[src/rtl/iter_divider.sv]
// Restoring shift-subtract divider producing one quotient bit per clock with a start/ready/done handshake.
// Define DIVIDER_SIGNED_EN to divide two's-complement operands (magnitudes divided, signs fixed on completion).
module iter_divider #(
  parameter int WIDTH = 8
) (
  input  logic             clk,
  input  logic             rst_n,
  input  logic             start,
  input  logic [WIDTH-1:0] dividend,
  input  logic [WIDTH-1:0] divisor,
  output logic             ready,
  output logic             done,
  output logic [WIDTH-1:0] quotient,
  output logic [WIDTH-1:0] remainder,
  output logic             div_by_zero
);

  localparam int CW = (WIDTH > 2) ? $clog2(WIDTH) : 1;

  typedef enum logic [1:0] {
    IDLE,
    RUN,
    DONE
  } state_t;

  state_t state, state_next;

  logic [CW-1:0]    count;
  logic [WIDTH-1:0] rem_acc;
  logic [WIDTH-1:0] quo_acc;
  logic [WIDTH-1:0] div_reg;

  logic             accept;
  logic             divisor_zero;
  logic [WIDTH-1:0] dividend_mag;
  logic [WIDTH-1:0] divisor_mag;
  logic [WIDTH:0]   shifted;
  logic [WIDTH:0]   diff;
  logic             fits;
  logic [WIDTH-1:0] rem_step;
  logic [WIDTH-1:0] quo_step;
  logic [WIDTH-1:0] final_q;
  logic [WIDTH-1:0] final_r;

`ifdef DIVIDER_SIGNED_EN
  logic quo_neg;
  logic rem_neg;
`endif

  always_ff @(posedge clk) begin
    if (!rst_n) begin
      state <= IDLE;
    end else begin
      state <= state_next;
    end
  end

  always_comb begin
    state_next = state;
    ready      = 1'b1;
    done       = 1'b0;
    case (state)
      IDLE: begin
        if (accept) state_next = divisor_zero ? DONE : RUN;
      end
      RUN: begin
        ready = 1'b0;
        if (count == '0) state_next = DONE;
      end
      DONE: begin
        done = 1'b1;
        if (accept) state_next = divisor_zero ? DONE : RUN;
        else        state_next = IDLE;
      end
      default: state_next = IDLE;
    endcase
  end

  assign accept       = start && ready;
  assign divisor_zero = (divisor == '0);

`ifdef DIVIDER_SIGNED_EN
  assign dividend_mag = dividend[WIDTH-1] ? -dividend : dividend;
  assign divisor_mag  = divisor[WIDTH-1]  ? -divisor  : divisor;
`else
  assign dividend_mag = dividend;
  assign divisor_mag  = divisor;
`endif

  // The shifted partial remainder is one bit wider than the operands; the borrow of the
  // subtraction doubles as the compare result, and a kept remainder always fits in WIDTH bits.
  always_comb begin
    shifted  = {rem_acc, quo_acc[WIDTH-1]};
    diff     = shifted - {1'b0, div_reg};
    fits     = ~diff[WIDTH];
    rem_step = fits ? diff[WIDTH-1:0] : shifted[WIDTH-1:0];
    quo_step = {quo_acc[WIDTH-2:0], fits};
  end

`ifdef DIVIDER_SIGNED_EN
  assign final_q = quo_neg ? -quo_step : quo_step;
  assign final_r = rem_neg ? -rem_step : rem_step;
`else
  assign final_q = quo_step;
  assign final_r = rem_step;
`endif

  always_ff @(posedge clk) begin
    if (!rst_n) begin
      count       <= '0;
      rem_acc     <= '0;
      quo_acc     <= '0;
      div_reg     <= '0;
      quotient    <= '0;
      remainder   <= '0;
      div_by_zero <= 1'b0;
`ifdef DIVIDER_SIGNED_EN
      quo_neg     <= 1'b0;
      rem_neg     <= 1'b0;
`endif
    end else if (accept) begin
      if (divisor_zero) begin
        quotient    <= '1;
        remainder   <= dividend;
        div_by_zero <= 1'b1;
      end else begin
        rem_acc     <= '0;
        quo_acc     <= dividend_mag;
        div_reg     <= divisor_mag;
        count       <= CW'(WIDTH - 1);
        div_by_zero <= 1'b0;
`ifdef DIVIDER_SIGNED_EN
        quo_neg     <= dividend[WIDTH-1] ^ divisor[WIDTH-1];
        rem_neg     <= dividend[WIDTH-1];
`endif
      end
    end else if (state == RUN) begin
      rem_acc <= rem_step;
      quo_acc <= quo_step;
      count   <= count - 1'b1;
      if (count == '0) begin
        quotient  <= final_q;
        remainder <= final_r;
      end
    end
  end

endmodule

[config.mk]
export PLATFORM = ihp-sg13g2
export DESIGN_NAME = iter_divider
export DESIGN_NICKNAME = d
export VERILOG_FILES = /design/src/rtl/iter_divider.sv
export SDC_FILE = /design/constraint.sdc
export NUM_CORES = 1
export LEC_CHECK = 0
export BUFFER_PORTS_ARGS = -buffer_cell sg13g2_buf_2
export CAP_MARGIN = 20
export CORE_MARGIN = 30
export CORE_UTILIZATION = 25
export CTS_CLUSTER_SIZE = 5
export DETAILED_ROUTE_END_ITERATION = 10
export SKIP_CTS_REPAIR_TIMING = 1
export SYNTH_ARGS = -nofsm -noshare
export SYNTH_HDL_FRONTEND = slang
export SYNTH_SLANG_ARGS = --single-unit
export TNS_END_PERCENT = 20
[constraint.sdc]
create_clock -name clk -period 1.9 [get_ports clk]
set_input_delay 0.19 -clock clk [delete_from_list [all_inputs] [get_ports clk]]
set_output_delay 0.19 -clock clk [all_outputs]
set_load 0.05 [all_outputs]
==> impl_metrics.env, run 1 <==
export IMPL_status="finished, final reports clean"
export IMPL_drive_gt1_frac=0.1350
export IMPL_required_ns=1.93
export IMPL_avgRoutedWirePerCell_um=23.59
export IMPL_cts_htree_levels=3
export IMPL_wl_metal3_um=4479
export IMPL_finalSetupTns_ns=0
export IMPL_cts_tree="built"
export IMPL_worst_slack_ns=0.1483
export IMPL_coreArea_um2=19740
export IMPL_drtIter0Drc=114
export IMPL_rrSetupSlack_ns=0.15
export IMPL_pin_count=38
export IMPL_syn_area_um2=5022
export IMPL_slew_headroom=0.8293
export IMPL_globalplace_congestion=0.5093
export IMPL_p_leak_uw=0.8787
export IMPL_drv_slew=0
export IMPL_ys_seq_area_frac=0.4487
export IMPL_clockRootBuffer="buf_8"
export IMPL_max_vdd_ir_drop_mv=3.392
export IMPL_dieArea_um2=40700
export IMPL_metal4WireLength_um=305
export IMPL_pre_cts_ws_ns=0.09556
export IMPL_hold_violations=0
export IMPL_final_antenna_net_count=0
export IMPL_tightest_slew_ns=0.4281
export IMPL_yosysWarnings=1
export IMPL_n_fill_cell=1355
export IMPL_via_per_inst=5.590
export IMPL_dp_cells=425
export IMPL_p_per_area_nw_per_um2=408.5
export IMPL_final_cells=437
export IMPL_cts_sinks=46
export IMPL_clockBufferDepth=2
export IMPL_finalCritPeriodShare=0.9220
export IMPL_synth_distinct_cells=32
export IMPL_synth_seq_cells=46
export IMPL_critPathCaptureType="flop"
export IMPL_io_buffers=37
export IMPL_yosysMostFrequentCell="dfrbpq_1"
export IMPL_wl_um=10310
export IMPL_max_freq_mhz=570.9
export IMPL_max_cap_violations=0
export IMPL_vias=2443
export IMPL_clock_skew_final_ns=0.002609
export IMPL_crit_type="reg2reg"
export IMPL_grt_usage=0.03493
export IMPL_synthTopCellsByArea="dfrbpq_1, nand2_1, a21oi_1"
export IMPL_drv_fanout=0
export IMPL_holdWs_ns=0.2787
export IMPL_grt_pass1_vias=2579
export IMPL_rows=37
export IMPL_start_kind="flop"
export IMPL_fin_crit_ns=1.752
export IMPL_crit_path_max_fanout=7
export IMPL_avgSynthCellArea_um2=14.86
export IMPL_cp_arrival_ns=1.78
export IMPL_die_h_um=201.7
export IMPL_initial_core_util=0.2545
export IMPL_wl_metal2_um=5525
export IMPL_clk_pin_slew_ns=0.03
export IMPL_cts_buffers=9
export IMPL_n_antenna_cell=0
export IMPL_grt_antenna_before_repair=0
export IMPL_synth_common_cells="dfrbpq_1, nand2_1, a21oi_1, nor2_1, o21ai_1"
export IMPL_grt_max_degree=9
export IMPL_firstDrtPassIters=7
export IMPL_synth_top_area_cell="dfrbpq_1"
export IMPL_setup_violations_final=0
export IMPL_hpwlAfterDp_um=8490
export IMPL_drc=0
export IMPL_grt_overflow=0
export IMPL_grt_pass1_wl_um=16420
export IMPL_die_x_um=201.7
export IMPL_synth_ff_type="dfrbpq_1"
export IMPL_synth_top_cell_area_share=0.4487
export IMPL_synth_cells=338
export IMPL_areaGrowthSynthToFinish_pct=18.35
export IMPL_taps=0
export IMPL_nets=456
export IMPL_insertion_delay_ns=0.18
export IMPL_hold_path_class="in2reg"
-- where the power goes --
part	internal, uW	switching, uW	total (uW)
Sequential	1390	34.3	1430
Clock	351	249	601
Combinational	159	240	399
Total	1900	524	2430
-- final cells by class --
class / instances / area, um2 / share of cell area
inverters: 14 / 76.20 / 0.01282
flip-flops and latches: 46 / 2253 / 0.3791
repair buffers: 62 / 517.1 / 0.08700
multi-input cells: 258 / 2540 / 0.4274
clock buffers: 9 / 212.3 / 0.03571
tie cells: 46 / 333.8 / 0.05617
clock inverters: 2 / 10.89 / 0.001832
-- per-layer routing --
layer / part of all wire / track usage / vias up
Metal5: 0 / 0 / -
Metal4: 0.030 / 0.0003183 / 0
Metal3: 0.43 / 0.05503 / 45
Metal2: 0.54 / 0.08796 / 1054
Metal1: - / - / 1344
-- path summary, 6_finish.rpt --
check / from / cells after the start / endpoint
setup reg to reg: rem_acc[0]$_SDFFE_PN0P_ / 8 / rem_acc[5]$_SDFFE_PN0P_
hold / removal: dividend[5] / 5 / quo_acc[5]$_SDFFE_PN0P_
setup / recovery: rem_acc[0]$_SDFFE_PN0P_ / 8 / rem_acc[5]$_SDFFE_PN0P_
hold reg to reg: count[2]$_SDFFE_PN0P_ / 2 / count[2]$_SDFFE_PN0P_
-- stage by stage --
stage	total power (uW)	utilization	instance area [um2]
2_1_floorplan	1738	-	5349
3_3_place_gp	1832	0.2895	5714
3_5_place_dp	1841	0.2895	5714
4_1_cts	2450	0.3008	5937
5_1_grt	2537	0.3012	5944
6_report	2428	0.3012	5944
-- cells in the final DEF, fill, tap and decap left out, types with 2 or more instances in the layout --
cell type / n
a21oi_1: 34
a221oi_1: 2
and2_1: 15
and3_1: 2
and4_2: 2
buf_1: 25
buf_2: 37
buf_8: 9
dfrbpq_1: 46
inv_1: 16
mux2_1: 10
nand2_1: 45
nand2b_1: 5
nand3_1: 12
nand3b_1: 8
nand4_1: 7
nor2_1: 34
nor2b_1: 15
nor3_1: 4
nor4_1: 4
nor4_2: 6
o21ai_1: 32
or2_1: 4
tiehi: 46
xnor2_1: 8
xor2_1: 2
-- worst max-delay path, cell delays in order, from the launching register on --
cell	delay, ns
dfrbpq_1	0.24
nand2b_1	0.10
a221oi_1	0.24
o21ai_1	0.18
a21o_2	0.20
and3_1	0.21
nor4_2	0.18
xnor2_1	0.14
o21ai_1	0.12
-- cell families after synthesis --
kind of cell	share of synthesized area
muxes	0.04010
buffers and inverters	0.04408
DFF	0.4487
other	0.001445
AOI/OAI and AO/OA	0.1308
and+or+nand+nor	0.3060
xor gates and xnor gates	0.02890
Note: power is estimated with default switching activity, not from simulation.
==> inputs of run 2 (changes only) <==
--- a/config.mk
+++ b/config.mk
@@ -8,9 +8,10 @@
 export BUFFER_PORTS_ARGS = -buffer_cell sg13g2_buf_2
 export CAP_MARGIN = 20
 export CORE_MARGIN = 30
-export CORE_UTILIZATION = 25
+export CORE_UTILIZATION = 58
 export CTS_CLUSTER_SIZE = 5
 export DETAILED_ROUTE_END_ITERATION = 10
+export PLACE_DENSITY = 0.81
 export SKIP_CTS_REPAIR_TIMING = 1
 export SYNTH_ARGS = -nofsm -noshare
 export SYNTH_HDL_FRONTEND = slang
==> impl_metrics.env, run 2 (synthesis results as in run 1) <==
export IMPL_fin_area_um2=5859
export IMPL_slew_headroom=0.8218
export IMPL_required_ns=2.01
export IMPL_areaGrowthSynthToFinish_pct=16.65
export IMPL_grt_max_degree=9
export IMPL_internal_power_uw=1725
export IMPL_sw_frac_of_total=0.2209
export IMPL_grt_overflow=0
export IMPL_p_clk_frac=0.177
export IMPL_die_x_um=153.1
export IMPL_layout_common_cells="dfrbpq_1, tiehi, nand2_1, buf_2"
export IMPL_start_kind="flop"
export IMPL_avgRoutedWirePerCell_um=21.97
export IMPL_rows=24
export IMPL_hold_path_class="in2reg"
export IMPL_final_cells=436
export IMPL_fin_crit_ns=1.750
export IMPL_via_per_inst=5.681
export IMPL_drv_slew=0
export IMPL_final_antenna_net_count=0
export IMPL_max_cap_violations=0
export IMPL_cts_tree="built"
export IMPL_clockBufferDepth=2
export IMPL_insertion_delay_ns=0.23
export IMPL_drtIter0Drc=211
export IMPL_max_vdd_ir_drop_mv=4.574
export IMPL_taps=0
export IMPL_cts_buffers=9
export IMPL_nets=455
export IMPL_grt_pass1_vias=2571
export IMPL_drive_gt1_frac=0.1399
export IMPL_finalCritPeriodShare=0.9212
export IMPL_holdWs_ns=0.1786
export IMPL_finalSetupTns_ns=0
export IMPL_grt_pass1_wl_um=15610
export IMPL_dieArea_um2=23430
export IMPL_clk_pin_slew_ns=0.05
export IMPL_grt_setup_unrepaired="no"
export IMPL_p_comb_frac=0.182
export IMPL_post_dp_cell_area_um2=5701
export IMPL_io_buffers=37
export IMPL_p_leak_uw=0.1765
export IMPL_hold_violations=0
export IMPL_vias=2477
export IMPL_n_antenna_cell=0
export IMPL_p_per_area_nw_per_um2=378.0
export IMPL_wl_um=9577
export IMPL_coreArea_um2=8404
export IMPL_cp_arrival_ns=1.86
export IMPL_grt_usage=0.05695
export IMPL_crit_type="reg2reg"
export IMPL_drv_fanout=0
export IMPL_firstDrtPassIters=4
export IMPL_power_total_uw=2215
export IMPL_globalplace_congestion=0.5121
export IMPL_status="finished, final reports clean"
export IMPL_tightest_slew_ns=0.4469
export IMPL_pwr_share_seq=0.642
export IMPL_max_freq_mhz=571.3
export IMPL_die_h_um=153.1
export IMPL_grt_antenna_before_repair=0
export IMPL_initial_core_util=0.5976
export IMPL_clockRootBuffer="buf_4"
export IMPL_setup_violations_final=0
export IMPL_crit_path_max_fanout=7
export IMPL_dp_cells=423
export IMPL_critPathCaptureType="flop"
export IMPL_cts_sinks=46
export IMPL_pin_count=38
export IMPL_p_switching_uw=489.1
export IMPL_drc=0
export IMPL_clock_skew_final_ns=0.005989
export IMPL_cts_htree_levels=3
export IMPL_hpwlAfterDp_um=7721
[run 2: changes by cell type in the layout (fill, tap and decap cells not counted)]
cell   change
buf_2      +2
buf_1      -3
buf_8      -9
buf_4      +9
[run 2: worst max-delay path, cell delays in order, from the launching register on]
cell and delay [ns]:
dfrbpq_1 0.24, nand2b_1 0.11, a221oi_1 0.15, buf_2 0.13
o21ai_1 0.12, a21o_2 0.20, and3_1 0.21, nor4_2 0.25
nand4_1 0.17, nand3b_1 0.06
[run 2: path summary, 6_finish.rpt]
path	from	endpoint	slack (ns)	depth (start not counted)
worst min-delay path	rst_n	quotient[0]$_SDFFE_PN0P_	0.18	3
worst min register to register	count[2]$_SDFFE_PN0P_	count[2]$_SDFFE_PN0P_	0.31	2
worst max-delay path	rem_acc[0]$_SDFFE_PN0P_	remainder[4]$_SDFFE_PN0P_	0.15	9
worst max register to register	rem_acc[0]$_SDFFE_PN0P_	remainder[4]$_SDFFE_PN0P_	0.15	9
[run 2: metal layers]
layer   global-route usage  vias up  part of all wire  routed length (um)
Metal1                   -     1344                 -                   -
Metal2              0.1441     1080              0.54                5149
Metal3             0.08975       53              0.44                4209
Metal4                   0        0             0.023                 218
Metal5                   0        -                 0                   0
[run 2: stage by stage]
step / setup WS, ns / util
after floorplan: 0.3041 / -
after global placement: 0.1773 / 0.6783
after detailed placement: 0.07154 / 0.6783
after CTS: 0.05031 / 0.6952
after global routing: 0.02725 / 0.6971
final: 0.1496 / 0.6971
[run 2: area by class of cell]
type | count | area, um2
sequential | 46 | 2253
tie | 46 | 333.8
timing repair buffer | 61 | 513.5
multi-input combinational | 258 | 2540
clock buffer | 9 | 130.6
inverter | 14 | 76.20
fill | 457 | 2546
clock inverter | 2 | 10.89
[run 2: power by group through the flow]
stage | clock, uW | sequential, uW | combinational, uW
floorplan | 0 | 1470 | 270
global placement | 0 | 1440 | 386
detailed placement | 0 | 1440 | 396
CTS | 400 | 1420 | 398
global route | 436 | 1430 | 441
finish | 391 | 1420 | 402
==> inputs of run 3 (changes only) <==
--- a/config.mk
+++ b/config.mk
@@ -6,7 +6,6 @@
 export NUM_CORES = 1
 export LEC_CHECK = 0
 export BUFFER_PORTS_ARGS = -buffer_cell sg13g2_buf_2
-export CAP_MARGIN = 20
 export CORE_MARGIN = 30
 export CORE_UTILIZATION = 58
 export CTS_CLUSTER_SIZE = 5
==> constraint.sdc (replaced) <==
create_clock -name clk -period 1.8 [get_ports clk]
set_input_delay 0.36 -clock clk [delete_from_list [all_inputs] [get_ports clk]]
set_output_delay 0.36 -clock clk [all_outputs]
set_load 0.05 [all_outputs]
==> impl_metrics.env, run 3 (synthesis results as in run 1) <==
export IMPL_clk_pin_slew_ns=0.04
export IMPL_wl_metal2_um=4873
export IMPL_ff2ff_path_depth=8
export IMPL_utilization=0.7021
export IMPL_r2r_start="rem_acc[0]$_SDFFE_PN0P_"
export IMPL_vias=2443
export IMPL_crit_path_max_fanout=7
export IMPL_max_freq_mhz=611.1
export IMPL_hold_end="quotient[1]$_SDFFE_PN0P_"
export IMPL_p_clk_frac=0.175
export IMPL_clock_skew_final_ns=0.003474
export IMPL_min_from="quotient[1]$_SDFFE_PN0P_"
export IMPL_max_vdd_ir_drop_mv=3.251
export IMPL_die_x_um=153.1
export IMPL_cpPeakStageDelay_ns=0.25
export IMPL_drv_fanout=0
export IMPL_fin_crit_ns=1.636
export IMPL_clockRootBuffer="buf_4"
export IMPL_coreArea_um2=8404
export IMPL_internal_power_uw=1824
export IMPL_hpwlAfterDp_um=7530
export IMPL_via_per_inst=5.527
export IMPL_critPathCaptureType="flop"
export IMPL_initial_core_util=0.5976
export IMPL_p_comb_frac=0.182
export IMPL_max_cap_violations=0
export IMPL_cts_sinks=46
export IMPL_start_kind="flop"
export IMPL_hold_path_class="reg2reg"
export IMPL_rrSetupSlack_ns=0.16
export IMPL_cp_arrival_ns=1.75
export IMPL_cts_buffers=9
export IMPL_pin_count=38
export IMPL_areaGrowthSynthToFinish_pct=17.49
export IMPL_wl_metal3_um=4196
export IMPL_rows=24
export IMPL_nets=461
export IMPL_grt_setup_unrepaired="no"
export IMPL_worstPathCellList="nand2b_1 -> a221oi_1 -> o21ai_1 -> a21o_2 -> and3_2 -> nor4_2 -> nand4_1 -> nand3b_1"
export IMPL_clockBufferDepth=2
export IMPL_grt_pass1_wl_um=15050
export IMPL_hold_violations=0
export IMPL_crit_type="reg2reg"
export IMPL_top_layer="Metal4"
export IMPL_layout_common_cells="dfrbpq_1, tiehi, nand2_1, buf_2"
export IMPL_io_buffers=37
export IMPL_status="finished, final reports clean"
export IMPL_wl_um=9284
export IMPL_grt_antenna_before_repair=0
export IMPL_grt_usage=0.05548
export IMPL_finalCritPeriodShare=0.9091
export IMPL_firstDrtPassIters=4
export IMPL_slowest_stage="dfrbpq_1"
export IMPL_required_ns=1.91
export IMPL_globalplace_congestion=0.5120
export IMPL_pwr_share_seq=0.643
export IMPL_dieArea_um2=23430
export IMPL_finalSetupTns_ns=0
export IMPL_cts_htree_levels=3
export IMPL_crit_start="rem_acc[0]$_SDFFE_PN0P_"
export IMPL_grt_overflow=0
export IMPL_n_antenna_cell=0
export IMPL_slew_headroom=0.8257
export IMPL_r2r_end="remainder[4]$_SDFFE_PN0P_"
export IMPL_sw_frac_of_total=0.2188
export IMPL_p_switching_uw=510.8
export IMPL_final_antenna_net_count=0
export IMPL_p_per_area_nw_per_um2=395.6
export IMPL_setup_violations_final=0
export IMPL_grt_max_degree=9
export IMPL_cts_tree="built"
export IMPL_taps=0
export IMPL_drc=0
export IMPL_grt_pass1_vias=2492
export IMPL_drv_slew=0
export IMPL_insertion_delay_ns=0.23
export IMPL_p_leak_uw=0.1799
export IMPL_tightest_slew_ns=0.4369
export IMPL_drive_gt1_frac=0.1380
export IMPL_drtIter0Drc=101
export IMPL_die_h_um=153.1
export IMPL_avgRoutedWirePerCell_um=21.00
export IMPL_metal4WireLength_um=215
export IMPL_min_path_cells=2
-- run 3: cell count changes in the layout (fill, tap and decap cells not counted) --
cell	change
and3_1	-1
buf_1	+7
buf_2	-1
and3_2	+1
-- run 3: power groups by stage --
stage          registers (uW)  clock network, uW  logic [uW]
2_1_floorplan            1550                  0         285
4_1_cts                  1500                427         422
3_3_place_gp             1520                  0         412
3_5_place_dp             1520                  0         420
5_1_grt                  1500                462         470
6_report                 1500                410         424
-- run 3: per-layer routing --
layer   track usage  vias up
Metal1            -     1352
Metal2       0.1347     1042
Metal3      0.09182       49
Metal4            0        0
Metal5            0        -
-- run 3: worst max path at each step --
stage                                     end  slack (ns)  cells after the start
detailed placement  remainder[1]$_SDFFE_PN0P_         0.1                      8
global placement    remainder[1]$_SDFFE_PN0P_        0.17                      8
floorplan           remainder[5]$_SDFFE_PN0P_        0.20                     10
CTS                 remainder[1]$_SDFFE_PN0P_        0.08                      8
global route          rem_acc[2]$_SDFFE_PN0P_       0.008                      8
finish              remainder[4]$_SDFFE_PN0P_        0.16                      8
-- run 3: per-stage QoR --
| step | instances | instance area (um2) | hold WS [ns] | power [uW] | setup slack (ns) |
|---|---|---|---|---|---|
| 6_report | 442 | 5900 | 0.3127 | 2334 | 0.1636 |
| 3_5_place_dp | 429 | 5744 | 0.3007 | 1939 | 0.09834 |
| 2_1_floorplan | 383 | 5349 | 0.2759 | 1835 | 0.2041 |
| 4_1_cts | 440 | 5886 | 0.3157 | 2349 | 0.08150 |
| 3_3_place_gp | 429 | 5744 | 0.2905 | 1929 | 0.1657 |
| 5_1_grt | 442 | 5900 | 0.3354 | 2437 | 0.007756 |
-- run 3: area by class of cell --
class                      instances  area [um2]
clock buffer                       9       130.6
clock inverter                     2       10.89
fill                             434        2504
inverter                          14       76.20
multi-input combinational        258        2540
sequential                        46        2253
tie                               46       333.8
timing repair buffer              67       555.2
-- run 3: worst max-delay path, delay by kind of cell (launching register included) --
family	cells	cell delay, ns
and+or+nand+nor	5	0.70
AOI/OAI and AO/OA	3	0.59
DFF	1	0.25
